$ cat config.mk
export PLATFORM = ihp-sg13g2
export DESIGN_NAME = wb_arbiter_2m_flat
export DESIGN_NICKNAME = d
export VERILOG_FILES = /design/src/rtl/wb_arbiter_2m_if.sv /design/src/rtl/wb_arbiter_2m.sv /design/src/flat_wrapper.sv
export SDC_FILE = /design/constraint.sdc
export NUM_CORES = 1
export LEC_CHECK = 0
export ABC_AREA = 1
export ABC_CLOCK_PERIOD_IN_PS = 3400
export BUFFER_PORTS_ARGS = -buffer_cell sg13g2_buf_2
export CORE_MARGIN = 18
export CORE_UTILIZATION = 35
export DETAILED_ROUTE_END_ITERATION = 8
export GPL_TIMING_DRIVEN = 0
export PLACE_DENSITY = 0.95
export REMOVE_ABC_BUFFERS = 1
export SLEW_MARGIN = 20
export SYNTH_ARGS = -nofsm -noshare
export SYNTH_HDL_FRONTEND = slang
export SYNTH_SLANG_ARGS = --single-unit
$ cat constraint.sdc
create_clock -name clk_i -period 3.4 [get_ports clk_i]
set_clock_uncertainty 0.15 [all_clocks]
set_input_delay 0 -clock clk_i [delete_from_list [all_inputs] [get_ports clk_i]]
set_output_delay 0 -clock clk_i [all_outputs]
set_load 0.05 [all_outputs]
$ cat src/rtl/wb_arbiter_2m_if.sv
// Bus bundle for the two-master Wishbone arbiter: both master-side ports and the
// single interconnect-side port. 'slave' is the arbiter's view, 'master' the environment's.
interface wb_arbiter_2m_if #(
  parameter int ADDR_WIDTH = 32,
  parameter int DATA_WIDTH = 32
);
  localparam int SEL_WIDTH = DATA_WIDTH / 8;

  logic [ADDR_WIDTH-1:0] M0_ADR_O, M1_ADR_O;
  logic [DATA_WIDTH-1:0] M0_DAT_O, M1_DAT_O;
  logic                  M0_WE_O,  M1_WE_O;
  logic [SEL_WIDTH-1:0]  M0_SEL_O, M1_SEL_O;
  logic                  M0_STB_O, M1_STB_O;
  logic                  M0_CYC_O, M1_CYC_O;
  logic [DATA_WIDTH-1:0] M0_DAT_I, M1_DAT_I;
  logic                  M0_ACK_I, M1_ACK_I;
  logic                  M0_ERR_I, M1_ERR_I;

  logic [ADDR_WIDTH-1:0] S_ADR_I;
  logic [DATA_WIDTH-1:0] S_DAT_I;
  logic                  S_WE_I;
  logic [SEL_WIDTH-1:0]  S_SEL_I;
  logic                  S_STB_I;
  logic                  S_CYC_I;
  logic [DATA_WIDTH-1:0] S_DAT_O;
  logic                  S_ACK_O;

  modport slave (
    input  M0_ADR_O, M1_ADR_O, M0_DAT_O, M1_DAT_O, M0_WE_O, M1_WE_O,
    input  M0_SEL_O, M1_SEL_O, M0_STB_O, M1_STB_O, M0_CYC_O, M1_CYC_O,
    output M0_DAT_I, M1_DAT_I, M0_ACK_I, M1_ACK_I, M0_ERR_I, M1_ERR_I,
    output S_ADR_I, S_DAT_I, S_WE_I, S_SEL_I, S_STB_I, S_CYC_I,
    input  S_DAT_O, S_ACK_O
  );

  modport master (
    output M0_ADR_O, M1_ADR_O, M0_DAT_O, M1_DAT_O, M0_WE_O, M1_WE_O,
    output M0_SEL_O, M1_SEL_O, M0_STB_O, M1_STB_O, M0_CYC_O, M1_CYC_O,
    input  M0_DAT_I, M1_DAT_I, M0_ACK_I, M1_ACK_I, M0_ERR_I, M1_ERR_I,
    input  S_ADR_I, S_DAT_I, S_WE_I, S_SEL_I, S_STB_I, S_CYC_I,
    output S_DAT_O, S_ACK_O
  );
endinterface

$ cat src/rtl/wb_arbiter_2m.sv
// Two-master Wishbone arbiter: round-robin on contention, grant held for the whole
// CYC, with a per-transfer watchdog that terminates stalled slaves with ERR.
module wb_arbiter_2m #(
  parameter int ADDR_WIDTH     = 32,
  parameter int DATA_WIDTH     = 32,
  parameter int TIMEOUT_CYCLES = 255
) (
  input  logic            clk_i,
  input  logic            rst_i,
  wb_arbiter_2m_if.slave  bus,
  output logic [1:0]      gnt_o
);
  localparam int  SEL_WIDTH = DATA_WIDTH / 8;
  localparam int  TW        = (TIMEOUT_CYCLES > 0) ? $clog2(TIMEOUT_CYCLES + 1) : 1;
  localparam bit  WD_EN     = (TIMEOUT_CYCLES > 0);
  localparam logic [TW-1:0] TMAX = TW'(TIMEOUT_CYCLES);

  typedef enum logic [1:0] {IDLE, GNT0, GNT1} state_t;
  typedef enum logic {M0 = 1'b0, M1 = 1'b1} master_t;

  state_t        state_q, state_d;
  master_t       last_q, last_d;
  logic [TW-1:0] timer_q, timer_d;

  logic                  req0, req1, sel1, timeout;
  logic [ADDR_WIDTH-1:0] m_adr;
  logic [DATA_WIDTH-1:0] m_dat;
  logic [SEL_WIDTH-1:0]  m_sel;
  logic                  m_we, m_stb, m_cyc;

  assign req0 = bus.M0_CYC_O & bus.M0_STB_O;
  assign req1 = bus.M1_CYC_O & bus.M1_STB_O;
  assign sel1 = (state_q == GNT1);

  assign m_adr = sel1 ? bus.M1_ADR_O : bus.M0_ADR_O;
  assign m_dat = sel1 ? bus.M1_DAT_O : bus.M0_DAT_O;
  assign m_sel = sel1 ? bus.M1_SEL_O : bus.M0_SEL_O;
  assign m_we  = sel1 ? bus.M1_WE_O  : bus.M0_WE_O;
  assign m_stb = sel1 ? bus.M1_STB_O : bus.M0_STB_O;
  assign m_cyc = sel1 ? bus.M1_CYC_O : bus.M0_CYC_O;

  // An ACK arriving on the timeout cycle wins, so ERR and ACK never coincide.
  assign timeout = WD_EN && (timer_q == TMAX) && !bus.S_ACK_O;

  always_comb begin
    // NOTE: every output and next-state value gets a default first so no path infers a latch.
    state_d      = state_q;
    last_d       = last_q;
    timer_d      = timer_q;
    gnt_o        = 2'b00;
    bus.S_ADR_I  = '0;
    bus.S_DAT_I  = '0;
    bus.S_WE_I   = 1'b0;
    bus.S_SEL_I  = '0;
    bus.S_STB_I  = 1'b0;
    bus.S_CYC_I  = 1'b0;
    bus.M0_DAT_I = '0;
    bus.M1_DAT_I = '0;
    bus.M0_ACK_I = 1'b0;
    bus.M1_ACK_I = 1'b0;
    bus.M0_ERR_I = 1'b0;
    bus.M1_ERR_I = 1'b0;

    unique case (state_q)
      IDLE: begin
        timer_d = '0;
        if (req0 && (!req1 || last_q == M1)) begin
          state_d = GNT0;
          last_d  = M0;
        end else if (req1) begin
          state_d = GNT1;
          last_d  = M1;
        end
      end
      GNT0, GNT1: begin
        gnt_o       = sel1 ? 2'b10 : 2'b01;
        bus.S_ADR_I = m_adr;
        bus.S_DAT_I = m_dat;
        bus.S_WE_I  = m_we;
        bus.S_SEL_I = m_sel;
        bus.S_STB_I = m_stb & ~timeout;
        bus.S_CYC_I = m_cyc & ~timeout;
        if (sel1) begin
          bus.M1_DAT_I = bus.S_DAT_O;
          bus.M1_ACK_I = bus.S_ACK_O;
          bus.M1_ERR_I = timeout;
        end else begin
          bus.M0_DAT_I = bus.S_DAT_O;
          bus.M0_ACK_I = bus.S_ACK_O;
          bus.M0_ERR_I = timeout;
        end
        if (bus.S_ACK_O)
          timer_d = '0;
        else if (m_stb && timer_q != TMAX)
          timer_d = timer_q + TW'(1);
        if (timeout || !m_cyc)
          state_d = IDLE;
      end
      default: state_d = IDLE;
    endcase
  end

  // NOTE: last_q resets to M1 so M0 wins the first contention after reset.
  always_ff @(posedge clk_i or posedge rst_i) begin
    if (rst_i) begin
      state_q <= IDLE;
      last_q  <= M1;
      timer_q <= '0;
    end else begin
      // NOTE: state registers use non-blocking assignment so all update together at the edge.
      state_q <= state_d;
      last_q  <= last_d;
      timer_q <= timer_d;
    end
  end
endmodule

$ cat src/flat_wrapper.sv
// flat-port wrapper written by rule: the top's interface ports become plain ports
module wb_arbiter_2m_flat 
#(
  parameter int ADDR_WIDTH     = 32,
  parameter int DATA_WIDTH     = 32,
  parameter int TIMEOUT_CYCLES = 255
)
  (clk_i, rst_i, gnt_o, bus_M0_ADR_O, bus_M1_ADR_O, bus_M0_DAT_O, bus_M1_DAT_O, bus_M0_WE_O, bus_M1_WE_O, bus_M0_SEL_O, bus_M1_SEL_O, bus_M0_STB_O, bus_M1_STB_O, bus_M0_CYC_O, bus_M1_CYC_O, bus_M0_DAT_I, bus_M1_DAT_I, bus_M0_ACK_I, bus_M1_ACK_I, bus_M0_ERR_I, bus_M1_ERR_I, bus_S_ADR_I, bus_S_DAT_I, bus_S_WE_I, bus_S_SEL_I, bus_S_STB_I, bus_S_CYC_I, bus_S_DAT_O, bus_S_ACK_O);
  wb_arbiter_2m_if #(.ADDR_WIDTH(ADDR_WIDTH), .DATA_WIDTH(DATA_WIDTH)) bus_i ();
  input  logic clk_i;
  input  logic rst_i;
  output logic [1:0] gnt_o;
  input wire logic [$bits(bus_i.M0_ADR_O)-1:0] bus_M0_ADR_O;
  input wire logic [$bits(bus_i.M1_ADR_O)-1:0] bus_M1_ADR_O;
  input wire logic [$bits(bus_i.M0_DAT_O)-1:0] bus_M0_DAT_O;
  input wire logic [$bits(bus_i.M1_DAT_O)-1:0] bus_M1_DAT_O;
  input wire logic [$bits(bus_i.M0_WE_O)-1:0] bus_M0_WE_O;
  input wire logic [$bits(bus_i.M1_WE_O)-1:0] bus_M1_WE_O;
  input wire logic [$bits(bus_i.M0_SEL_O)-1:0] bus_M0_SEL_O;
  input wire logic [$bits(bus_i.M1_SEL_O)-1:0] bus_M1_SEL_O;
  input wire logic [$bits(bus_i.M0_STB_O)-1:0] bus_M0_STB_O;
  input wire logic [$bits(bus_i.M1_STB_O)-1:0] bus_M1_STB_O;
  input wire logic [$bits(bus_i.M0_CYC_O)-1:0] bus_M0_CYC_O;
  input wire logic [$bits(bus_i.M1_CYC_O)-1:0] bus_M1_CYC_O;
  output wire logic [$bits(bus_i.M0_DAT_I)-1:0] bus_M0_DAT_I;
  output wire logic [$bits(bus_i.M1_DAT_I)-1:0] bus_M1_DAT_I;
  output wire logic [$bits(bus_i.M0_ACK_I)-1:0] bus_M0_ACK_I;
  output wire logic [$bits(bus_i.M1_ACK_I)-1:0] bus_M1_ACK_I;
  output wire logic [$bits(bus_i.M0_ERR_I)-1:0] bus_M0_ERR_I;
  output wire logic [$bits(bus_i.M1_ERR_I)-1:0] bus_M1_ERR_I;
  output wire logic [$bits(bus_i.S_ADR_I)-1:0] bus_S_ADR_I;
  output wire logic [$bits(bus_i.S_DAT_I)-1:0] bus_S_DAT_I;
  output wire logic [$bits(bus_i.S_WE_I)-1:0] bus_S_WE_I;
  output wire logic [$bits(bus_i.S_SEL_I)-1:0] bus_S_SEL_I;
  output wire logic [$bits(bus_i.S_STB_I)-1:0] bus_S_STB_I;
  output wire logic [$bits(bus_i.S_CYC_I)-1:0] bus_S_CYC_I;
  input wire logic [$bits(bus_i.S_DAT_O)-1:0] bus_S_DAT_O;
  input wire logic [$bits(bus_i.S_ACK_O)-1:0] bus_S_ACK_O;
  assign bus_i.M0_ADR_O = bus_M0_ADR_O;
  assign bus_i.M1_ADR_O = bus_M1_ADR_O;
  assign bus_i.M0_DAT_O = bus_M0_DAT_O;
  assign bus_i.M1_DAT_O = bus_M1_DAT_O;
  assign bus_i.M0_WE_O = bus_M0_WE_O;
  assign bus_i.M1_WE_O = bus_M1_WE_O;
  assign bus_i.M0_SEL_O = bus_M0_SEL_O;
  assign bus_i.M1_SEL_O = bus_M1_SEL_O;
  assign bus_i.M0_STB_O = bus_M0_STB_O;
  assign bus_i.M1_STB_O = bus_M1_STB_O;
  assign bus_i.M0_CYC_O = bus_M0_CYC_O;
  assign bus_i.M1_CYC_O = bus_M1_CYC_O;
  assign bus_M0_DAT_I = bus_i.M0_DAT_I;
  assign bus_M1_DAT_I = bus_i.M1_DAT_I;
  assign bus_M0_ACK_I = bus_i.M0_ACK_I;
  assign bus_M1_ACK_I = bus_i.M1_ACK_I;
  assign bus_M0_ERR_I = bus_i.M0_ERR_I;
  assign bus_M1_ERR_I = bus_i.M1_ERR_I;
  assign bus_S_ADR_I = bus_i.S_ADR_I;
  assign bus_S_DAT_I = bus_i.S_DAT_I;
  assign bus_S_WE_I = bus_i.S_WE_I;
  assign bus_S_SEL_I = bus_i.S_SEL_I;
  assign bus_S_STB_I = bus_i.S_STB_I;
  assign bus_S_CYC_I = bus_i.S_CYC_I;
  assign bus_i.S_DAT_O = bus_S_DAT_O;
  assign bus_i.S_ACK_O = bus_S_ACK_O;
  wb_arbiter_2m #(.ADDR_WIDTH(ADDR_WIDTH), .DATA_WIDTH(DATA_WIDTH), .TIMEOUT_CYCLES(TIMEOUT_CYCLES)) u_core (.clk_i(clk_i), .rst_i(rst_i), .bus(bus_i), .gnt_o(gnt_o));
endmodule
After elaboration in Yosys (flattened, before gate mapping). Index checks and enable logic that the tools add are counted.

Register bits after elaboration: 11. Latch bits: 0. RAM bits: 0. ROM bits: 0. Bits of input ports: 177. Output and inout bits: 141. Word-level logic and storage cells: 66. Memories kept: 0.

Add/subtract/negate cells: 1. Multiply operators: 0. Div/mod/pow operators: 0. Magnitude comparators: 0. Eq/ne operators: 7. Shift operators: 0. Mux-type cells: 35. Bitwise gates (word level): 5. Reductions and logical operators: 15.

Operators with widths (number): 32-bit 2-to-1 mux (8); 1-bit 2-to-1 mux (16); 8-bit 2-to-1 mux (2); 8-bit case mux with 2 select lines (1); 2-bit 2-to-1 mux (5); 8-bit by 1-bit adder with 8-bit output, second input constant (1); 8-bit equality test, second input constant (1); 4-bit 2-to-1 mux (2); 8-bit != test, second input constant (1); 2-bit AND reduction (3); 1-bit AND (4); 2-bit case mux with 2 select lines (1); 2-bit nonzero test (2); 1-bit logical AND (3); 1-bit logical NOT (3); 3-bit by 1-bit != test with 1-bit output, second input constant (1); 3-bit by 2-bit != test with 1-bit output, second input constant (1); 2-bit by 1-bit equality test with 1-bit output, second input constant (1); 2-bit equality test, second input constant (1); 2-bit logical NOT (1); 1-bit logical OR (2); 2-bit by 1-bit != test with 1-bit output, second input constant (1); 2-bit OR reduction (1); 1-bit inverter (1).

Logic depth before layout (Yosys ltp). Gate-level depths: netlist of the first run.

Depth in word-level cells: 6. Gate-level depth with buffers: 10. Mapped depth without buffers: 10.

Worst setup path before layout of the first run. Ideal clock, no wire load.

Path type: flip-flop to output port. Start point: reg u_core.state_q[0]. End point: out bus_S_ADR_I[29]. Arrival time: 1492 ps. Required time: 3250 ps. Path slack: 1758 ps. Stages on the path, launching flop included: 7. Path buffers: 2. Cells stage by stage: dfrbpq_1 -> inv_1 -> nor2_1 -> inv_1 -> buf_1 -> buf_1 -> o21ai_1.

Word-level cells in the longest chain between the ends: 3. Elaborated cells between the ends (all ways): 5. Classes of those cells: eq/ne (2); mux (2); reduce/logical (1).

RTL lines: start: declaration (line wb_arbiter_2m.sv:21) `state_t state_q, state_d;`; start signal: assignment (line wb_arbiter_2m.sv:111) `state_q <= state_d;`; 2-bit equality test / 2-bit by 1-bit equality test with 1-bit output (equally long branches) (line wb_arbiter_2m.sv:33, wb_arbiter_2m.sv:64); 32-bit 2-to-1 mux / 2-bit OR reduction (equally long branches) (line wb_arbiter_2m.sv:35, wb_arbiter_2m.sv:64); 32-bit 2-to-1 mux (*) (line wb_arbiter_2m.sv:64) `unique case (state_q)`; end: declaration (line flat_wrapper.sv:31) `output wire logic [$bits(bus_i.S_ADR_I)-1:0] bus_S_ADR_I;`.

Every way passes the cells marked *; elsewhere a longest branch is shown, timed or not.

Final worst setup path of the first run.
Start point: reg u_core.state_q[0]. End point: out bus_S_DAT_I[6].

Word-level cells in the longest chain between the ends: 3. Elaborated cells between the ends (all ways): 5. Classes of those cells: eq/ne (2); mux (2); reduce/logical (1).

RTL lines: 2-bit equality test / 2-bit by 1-bit equality test with 1-bit output (equally long branches) (line wb_arbiter_2m.sv:33, wb_arbiter_2m.sv:64); 32-bit 2-to-1 mux / 2-bit OR reduction (equally long branches) (line wb_arbiter_2m.sv:36, wb_arbiter_2m.sv:64); 32-bit 2-to-1 mux (*) (line wb_arbiter_2m.sv:64); end: declaration (line flat_wrapper.sv:32) `output wire logic [$bits(bus_i.S_DAT_I)-1:0] bus_S_DAT_I;`.

Marks and branches as above.

==> impl_results.md, run 1 <==
- Post_cts resized: 0
- Sequential area share after synthesis: 14.9%
- Tightest Pin Transition: about 0.24 ns
- RR Startpoint: u_core.timer_q[0]
- Area delta synth->final: 87.5%
- Die Span X: approximately 140 µm
- Setup violators final: 0
- Global-route wire length before repair: ~29 mm
- DRT iter0 DRCs: 324
- Die height: 137 µm
- Number of global-route vias before repair: 3,654
- Max-fanout violation count: 0
- Clk sinks: 11
- Root buffer cell: buf_4
- Crit-path cells: inv_1 > nor2_1 > inv_1 > buf_1 > buf_1 > buf_1 > buf_1 > o21ai_1 > buf_2
- Pre-CTS setup slack: 1.82 ns
- Fin crit share: 52.6%
- Post-synthesis cell count: 433
- CTS tree: done
- Worst min path class: in2reg
- CP arrival: between 1.5 and 2 ns
- Area leader, netlist: nand2_1
- Cell depth of the worst hold path: 6
- Antenna diodes: 0
- Total Nets Final: roughly 960
- CP delay by family, top: buffers and inverters
- Area contributors post-synth: nand2_1 (20%), o21ai_1 (18%), inv_1 (18%)
- Via/cell ratio: 5.23
- Router iterations before antenna repair: 5
- Syn_area_per_cell: 8.33 µm²
- Commonest non-fill, non-tap cell in the layout: buf_2
- Maximum root-to-sink buffer count: 2
- Status: finished clean
- Hold Buf Count CTS: 7
- # DRC: 0
- Top cell type's share of synthesized area: about a fifth
- Port bufs: 317
- Crit path max fanout: 8
- Hold Fails Final Rpt: 0
- Largest net degree at the start of global routing: 9
- Most frequent CP cell: buf_1
- Total grt overflow: 0
- WHS Endpoint: u_core.state_q[1]
- Max-slew headroom: 90.4%
- Lkg Pwr: 259 nW
- Num CTS Buffers: 3
- WS Path Type: reg2out
- Worst path bufs/invs: 7
- Cell Rows: 26
- Fillers: slightly below 500
- Synth Register Bits: 11
- Hold_sp: bus_M1_CYC_O
- Period minus WS final: 1.79 ns
- Setup Total Neg Slack: 0 ns
- Wire length per cell: 26.5 µm
- Max-cap violations: 0
- R2R depth: 9
- Die area: 18,900 µm²
- Worst setup margin: 1.61 ns
- Post-layout util: 68.2%
- Unrepaired setup endpoints after global routing: false
- Post-route ant nets: 0
- R2R Setup Slk: ~1.9 ns
- PwrDens: 325 nW/µm²
- Initial antenna violation count: 0
- Worst-path clk slew: 0.04 ns
- GP Congestion: 0.726
- Via count: between 4,000 and 5,000
- Commonest non-fill, non-tap cells in the layout: buf_2 (317), inv_1 (119), nand2_1 (98)
- Synth warnings: 1
- Io pins: 318
- Detailed Place HPWL: 18.6 mm
- F_max: roughly 560 MHz
- Post-Syn Area: 3610 µm²
- Crit-path slowest cell: dfrbpq_1
- Pins Over Slew Limit: 0
- Distinct cells, synth: 17
- Initial core utilization: 36.4%
- Maximum VDD drop: 5.78 mV
- Worst Setup Start Kind: flip-flop
- Clock Latency Late Sink: between 0.15 and 0.2 ns
- CP Capture Type: primary output
- Core area: 9910 µm²
- H-tree Lvls: 1
- Critical path's largest stage delay: 0.22 ns
- Share of post-route cells with drive strength above 1: 42.3%
- Setup Fix Bufs, Post-CTS: 0
- Gr usage total: 13.9%
- Req. time, crit path: 3.25 ns
- Tap cells: 0
- WL final: 20.6 mm
- Reg-to-reg endpoint: u_core.timer_q[1]
==> per-stage QoR <==
stage / total power [mW] / hold slack [ns] / std cells / cell area (µm²)
floorplan: 1.47 / 0.0212 / 411 / 3440
detailed placement: 2.12 / 0.113 / 766 / 6600
CTS: 2.19 / 0.0493 / 777 / 6760
global route: 2.30 / 0.0542 / 777 / 6760
global placement: 2.05 / 0.109 / 728 / 6320
finish: 2.20 / 0.0490 / 777 / 6760
==> registers in the layout, summed over array words and instances, names as in the netlist <==
register,flops
u_core.state_q,2
u_core.last_q,1
u_core.timer_q,8
==> worst reg2reg max path: cells and delay by family (launching register included) <==
family                 cells  stage delay, ns
and+or+nand+nor            8            0.89
DFF                        1            0.23
buffers and inverters      1            0.16
==> worst max-delay path by stage <==
stage                            from          endpoint  slack (ns)  depth (start not counted)
global placement    u_core.state_q[1]  bus_M1_DAT_I[21]        0.73                          5
global route        u_core.state_q[0]    bus_S_DAT_I[6]        1.45                          9
floorplan           u_core.state_q[0]    bus_S_ADR_I[0]        0.84                          4
detailed placement  u_core.state_q[0]    bus_S_DAT_I[6]        1.82                          9
CTS                 u_core.state_q[0]    bus_S_DAT_I[6]        1.61                          9
finish              u_core.state_q[0]    bus_S_DAT_I[6]        1.61                          9
==> layer usage <==
metal,up-vias,track usage (%),wire length [µm]
Metal1,1961,-,-
Metal5,-,0.446,202
Metal2,1826,37.1,10300
Metal3,268,19.7,8360
Metal4,8,0.538,1660
==> cells in the mapped netlist <==
cell type / count
inv_1: 118
buf_1: 21
nor3_1: 7
buf_2: 1
nand3_1: 12
nand4_1: 1
dfrbpq_1: 11
nand2_1: 98
nand2_2: 4
a22oi_1: 1
nor2_2: 3
nor2_1: 80
nor3_2: 1
nor2b_2: 1
nand2b_1: 2
o21ai_1: 71
a21oi_1: 1
==> kinds of logic after synthesis <==
logic type             share of synthesized area (%)
AOI/OAI and AO/OA                               18.4
buffers and inverters                           22.3
DFF                                             14.9
and+or+nand+nor                                 44.3
==> report_power, final <==
group | internal, mW | switching, mW
clock network | 0.0334 | 0.0297
registers | 0.204 | 0.0111
logic | 0.488 | 1.43
total | 0.725 | 1.47
==> area by class of cell <==
class | instances | area (µm²) | area share [%]
repair buffers | 362 | 3270 | 48.3
multi-input cells | 282 | 2260 | 33.5
inverters | 118 | 642 | 9.50
flip-flops and latches | 11 | 539 | 7.97
clock buffers | 3 | 43.5 | 0.644
clock inverters | 1 | 5.44 | 0.0805
(Power assumes the default switching activity.)
==> run 2, diff against run 1 <==
Settings changed: ABC_CLOCK_PERIOD_IN_PS 3400 to 1900, CORE_UTILIZATION 35 to 34, PLACE_DENSITY 0.95 to 0.92.
Clock period 3.4 ns to 1.9 ns, I/O delays scaled along.
==> impl_results.md, run 2 (synthesized netlist as in run 1, its figures left out) <==
- Largest net degree at the start of global routing: 9 (unchanged)
- Max-cap violations: 0 (unchanged)
- Initial antenna violation count: 0 (unchanged)
- Via count: 3,884 (-4.4%)
- Most frequent CP cell: buf_1
- Reg power frac: 9.8% (about the same)
- Status: finished clean
- Hold Fails Final Rpt: 0 (unchanged)
- Router iterations before antenna repair: 4 (-1)
- Commonest non-fill, non-tap cell in the layout: buf_2
- Period minus WS final: 1.71 ns
- Unrepaired setup endpoints after global routing: false
- Io pins: 318 (unchanged)
- GR Util Metal3: 18.5% (-1.3 points)
- Gr usage total: 13.1% (-0.79 points)
- Num CTS Buffers: 3 (unchanged)
- Antenna diodes: 0 (unchanged)
- Post-layout util: 64.9% (-3.4 points)
- Cell Rows: 27 (+3.8%)
- Metal4 Usage GRT: 0.0729% (-0.47 points)
- Inst Count DP: 768 (+0.26%)
- Max reg flops: 8 (unchanged)
- R2R Setup Slk: 0.19 ns (-1.66 ns)
- Detailed Place HPWL: 17.4 mm (-6.5%)
- CP endpoint: bus_S_DAT_I[20]
- Crit path max fanout: 8 (unchanged)
- Multi-input logic area: 2260 µm² (unchanged)
- CP arrival: 1.56 ns (-0.08 ns)
- Gate power share: 87.3% (about the same)
- Req. time, crit path: 1.75 ns (-1.50 ns)
- Post-route ant nets: 0 (unchanged)
- Pins Over Slew Limit: 0 (unchanged)
- Clock Latency Late Sink: 0.17 ns (about the same)
- Root buffer cell: buf_4
- Area delta synth->final: 88.6%
- Maximum root-to-sink buffer count: 2 (unchanged)
- Worst Setup Start Kind: flip-flop
- RR Startpoint: u_core.state_q[1]
- Total Nets Final: 957 (+0.21%)
- CP delay by family, top: buffers and inverters
- Tightest Pin Transition: 0.237 ns (-0.00248 ns)
- F_max: 584 MHz
- R2R depth: 13 (+4)
- Fin crit share: 90.1%
- Number of global-route vias before repair: 3,740 (+2.4%)
- Reg-to-reg endpoint: u_core.timer_q[7]
- Tap cells: 0 (unchanged)
- WP depth: 9 (unchanged)
- Commonest non-fill, non-tap cells in the layout: buf_2 (320), inv_1 (119), nand2_1 (98)
- Crit-path cells: inv_1 > nor2_1 > inv_1 > buf_1 > buf_1 > buf_1 > buf_1 > o21ai_1 > buf_2
- DRT iter0 DRCs: 273 (-16%)
- Max-fanout violation count: 0 (unchanged)
- Setup Fix Bufs, Post-CTS: 0 (unchanged)
- Total grt overflow: 0 (unchanged)
- CP Capture Type: primary output
- Clk sinks: 11 (unchanged)
- CTS tree: done
- Port bufs: 317 (unchanged)
- GP Congestion: 0.695 (-4.3%)
- Critical path's largest stage delay: 0.23 ns (about the same)
- Worst min path class: in2reg
- WL final: 19.3 mm (-5.9%)
- Die area: 19,300 µm² (+2.2%)
- Clk network pwr share: 2.9% (about the same)
- Die height: 139 µm (+1.1%)
- Wire length per cell: 24.8 µm (-6.1%)
- H-tree Lvls: 1 (unchanged)
- NetSw: 2.63 mW (+78%)
- Maximum VDD drop: 11.0 mV (+90%)
- Core area: 10,500 µm² (+5.8%)
- Sw Share: 66.5% (-0.50 points)
- Largest Register: u_core.timer_q
- WS Path Type: reg2out
- Fillers: 574 (+16%)
- Critical path origin: u_core.state_q[0]
- FF/Latch Area: 539 µm² (unchanged)
- Global-route wire length before repair: 28.1 mm (-1.9%)
- Die Span X: 139 µm (+1.1%)
- Setup violators final: 0 (unchanged)
- Max-slew headroom: 90.5% (+0.099 points)
- Worst-path clk slew: 0.04 ns (about the same)
- Grt Metal2 use: 36.2% (-0.95 points)
- Share of post-route cells with drive strength above 1: 43.0% (+0.66 points)
- Crit-path slowest cell: dfrbpq_1
- Regs by FF count: u_core.timer_q x8, u_core.state_q x2, u_core.last_q x1
- Non-Filler Instances: 779 (+0.26%)
- Lkg Pwr: 286 nW (+10%)
- # DRC: 0 (unchanged)
- Internal power: 1.32 mW (+82%)
- GR peak layer: Metal2
- Via/cell ratio: 4.99 (-4.7%)
- Worst path bufs/invs: 7 (unchanged)
- Initial core utilization: 34.4% (-2.0 points)
- PwrDens: 580 nW/µm² (+78%)
run 2: changes by cell type in the layout (fill, tap and decap cells not counted), sizes merged:
| cell | change |
|---|---|
| buf | +2 |
run 2: through the flow:
| stage | power [mW] | setup slack [ns] | hold WS (ns) | TNS [ns] | cell area [µm²] |
|---|---|---|---|---|---|
| floorplan | 2.63 | -0.661 | 0.0212 | -83.87 | 3440 |
| global route | 4.14 | 0.0211 | 0.0795 | 0 | 6800 |
| global placement | 3.66 | -0.712 | 0.108 | -50.81 | 6320 |
| detailed placement | 3.78 | 0.0616 | 0.111 | 0 | 6610 |
| finish | 3.95 | 0.188 | 0.0560 | 0 | 6800 |
| CTS | 3.92 | 0.0170 | 0.0455 | 0 | 6770 |
run 2: timing repair:
item | in CTS | in global routing
hold endpoints to repair | 7 | 0
pin swaps | 0 | 1
resized for setup | 1 | 8
gates cloned | 0 | 0
hold buffers | 7 | 0
setup endpoints to repair | 8 | 16
run 2: final cells by class:
class                           count  area share, %
Multi-Input combinational cell    282           33.3
Clock inverter                      1         0.0800
Timing Repair Buffer              364           48.6
Clock buffer                        3          0.640
Inverter                          118           9.45
Sequential cell                    11           7.92
run 2: worst min-delay path by stage:
stage                    start                 to  depth (start not counted)
6_report          bus_M1_CYC_O  u_core.state_q[1]                          6
3_3_place_gp   bus_S_DAT_O[20]   bus_M1_DAT_I[20]                          4
4_1_cts           bus_M1_CYC_O  u_core.state_q[1]                          6
5_1_grt           bus_M1_CYC_O  u_core.state_q[1]                          6
3_5_place_dp    bus_S_DAT_O[9]    bus_M0_DAT_I[9]                          4
2_1_floorplan   bus_S_DAT_O[0]    bus_M0_DAT_I[0]                          2
run 2: layer usage:
layer   share of wire (%)  wire length, µm
Metal5                  0                0
Metal2                 55            10600
Metal4                4.6              889
Metal3                 41             7860
run 2: power by group through the flow:
stage / clock network [mW] / registers [mW] / logic [mW]
after floorplan: 0 / 0.384 / 2.24
after global placement: 0 / 0.387 / 3.27
after detailed placement: 0 / 0.389 / 3.39
after CTS: 0.115 / 0.385 / 3.42
after global routing: 0.123 / 0.388 / 3.63
final: 0.115 / 0.385 / 3.45
run 2: worst min-delay path, cell delays in order:
cell and delay (ns):
buf_2 0.06, a22oi_1 0.07, inv_1 0.04, nand2_2 0.07, nand3_1 0.05, nand2_1 0.05
==> run 3, diff against run 2 <==
Settings changed: CELL_PAD_IN_SITES_DETAIL_PLACEMENT set to 0, CELL_PAD_IN_SITES_GLOBAL_PLACEMENT set to 1, CORE_UTILIZATION 34 to 19, PLACE_DENSITY 0.92 to 0.91.
==> impl_results.md, run 3 (synthesized netlist as in run 1, its figures left out) <==
- Status: finished clean
- # DRC: 0 (unchanged)
- Inst Count DP: 770 (+0.26%)
- Unrepaired setup endpoints after global routing: true
- Fin crit share: 91.1% (+1.0 points)
- Clk sinks: 11 (unchanged)
- Num CTS Buffers: 3 (unchanged)
- Most frequent CP cell: buf_1
- Tightest Pin Transition: 0.227 ns (-0.0101 ns)
- Lkg Pwr: 765 nW (+170%)
- Commonest non-fill, non-tap cells in the layout: buf_2 (319), inv_1 (119), nand2_1 (98)
- Core area: 18,700 µm² (+78%)
- CP delay by family, top: buffers and inverters
- Crit-path cells: inv_1 > nor2_1 > inv_1 > buf_1 > buf_2 > buf_1 > buf_1 > o21ai_1 > buf_2
- DRT iter0 DRCs: 148 (-46%)
- Number of global-route vias before repair: 3,620 (-3.2%)
- Initial core utilization: 19.3% (-15 points)
- Total grt overflow: 0 (unchanged)
- Req. time, crit path: 1.75 ns (about the same)
- PwrDens: 578 nW/µm² (-0.40%)
- Max-slew headroom: 90.9% (+0.40 points)
- Clock Latency Late Sink: 0.17 ns (about the same)
- Port bufs: 317 (unchanged)
- Root buffer cell: buf_4
- Period minus WS final: 1.73 ns (+0.0195 ns)
- CTS tree: done
- Die Span X: 174 µm (+25%)
- Hold Fails Final Rpt: 0 (unchanged)
- Fillers: 1,362 (+140%)
- Area delta synth->final: 88.6% (about the same)
- GP Congestion: 0.617 (-11%)
- Final Cell Area: 6800 µm² (about the same)
- Via/cell ratio: 4.63 (-7.1%)
- Worst Setup Start Kind: flip-flop
- Total Nets Final: 959 (+0.21%)
- Setup Total Neg Slack: 0 ns (unchanged)
- Global-route wire length before repair: 26.5 mm (-5.7%)
- Wire length per cell: 23.6 µm (-4.8%)
- Setup violators final: 0 (unchanged)
- Largest net degree at the start of global routing: 9 (unchanged)
- Die area: 30,200 µm² (+56%)
- Largest Register: u_core.timer_q
- Gr usage total: 7.74% (-5.4 points)
- CP Capture Type: primary output
- Max-fanout violation count: 0 (unchanged)
- Cell Rows: 36 (+33%)
- Non-Filler Instances: 781 (+0.26%)
- Antenna diodes: 0 (unchanged)
- Post-route ant nets: 0 (unchanged)
- Io pins: 318 (unchanged)
- Crit path max fanout: 8 (unchanged)
- Initial antenna violation count: 0 (unchanged)
- Setup Fix Bufs, Post-CTS: 0 (unchanged)
- Tap cells: 0 (unchanged)
- Die height: 174 µm (+25%)
- Commonest non-fill, non-tap cell in the layout: buf_2
- CP arrival: 1.58 ns (+0.02 ns)
- WS Path Type: reg2out
- Max reg flops: 8 (unchanged)
- Tot Pwr: 3.93 mW (-0.42%)
- Max-cap violations: 0 (unchanged)
- Worst path bufs/invs: 7 (unchanged)
- Critical path's largest stage delay: 0.21 ns (-0.02 ns)
- Pins Over Slew Limit: 0 (unchanged)
- Worst min path class: in2reg
- H-tree Lvls: 1 (unchanged)
- WHS: 0.0248 ns (-0.0311 ns)
- Maximum VDD drop: 9.99 mV (-8.8%)
- Share of post-route cells with drive strength above 1: 42.5% (-0.49 points)
- Regs by FF count: u_core.timer_q x8, u_core.state_q x2, u_core.last_q x1
- Crit-path slowest cell: dfrbpq_1
- Maximum root-to-sink buffer count: 2 (unchanged)
- Detailed Place HPWL: 16.6 mm (-4.4%)
- Worst-path clk slew: 0.04 ns (about the same)
- WL final: 18.5 mm (-4.5%)
- Placed Area: 6620 µm² (+0.22%)
- Via count: 3,617 (-6.9%)
- Router iterations before antenna repair: 4 (unchanged)
- F_max: 578 MHz (-1.1%)
-- run 3: cell count changes in the layout (fill, tap and decap cells not counted) --
cell,before,now
buf_1,34,39
buf_2,320,319
buf_4,6,4
-- run 3: final timing paths --
check / from / end / slack (ns) / depth (start not counted)
hold reg to reg: u_core.timer_q[2] / u_core.timer_q[2] / 0.16 / 2
min in group asynchronous: rst_i / u_core.timer_q[6] / 0.33 / 3
setup / recovery: u_core.state_q[0] / bus_S_ADR_I[23] / 0.17 / 9
setup reg to reg: u_core.state_q[1] / u_core.timer_q[3] / 0.28 / 12
hold / removal: bus_M1_CYC_O / u_core.state_q[1] / 0.02 / 6
max in group asynchronous: rst_i / u_core.timer_q[1] / 0.97 / 4
-- run 3: cell type report --
| type | count | area [µm²] | area share, % |
|---|---|---|---|
| multi-input cells | 282 | 2260 | 33.3 |
| inverters | 118 | 642 | 9.45 |
| clock buffers | 3 | 43.5 | 0.641 |
| flip-flops and latches | 11 | 539 | 7.93 |
| clock inverters | 1 | 5.44 | 0.0801 |
| repair buffers | 366 | 3310 | 48.6 |
-- run 3: tightest hold or removal path: cells and delay by family --
family	cells	cell delay (ns)
buffers and inverters	2	0.10
AND/OR/NAND/NOR	3	0.15
AO/OA/AOI/OAI	1	0.06
-- run 3: what timing repair did --
action,4_1_cts,5_1_grt
hold buffers,7,0
resized for setup,0,4
endpoints found under the hold margin,7,0
setup endpoints to repair,0,16
-- run 3: where the power goes --
part / switching, mW / internal (mW)
clock: 0.0515 / 0.0597
sequential: 0.0195 / 0.365
combinational: 2.54 / 0.892
-- run 3: metal layers --
layer | wire [µm] | vias to the layer above | track usage [%]
Metal2 | 10800 | 1585 | 21.3
Metal1 | - | 1965 | -
Metal5 | 7 | - | 0
Metal3 | 7130 | 65 | 11.0
Metal4 | 543 | 2 | 0
-- run 3: through the flow --
step	worst slack, ns	util (%)
after CTS	0.0593	36.3
after global placement	-1.11	33.8
after global routing	-0.0184	36.4
after detailed placement	0.198	35.5
after floorplan	-0.661	-
final	0.169	36.4
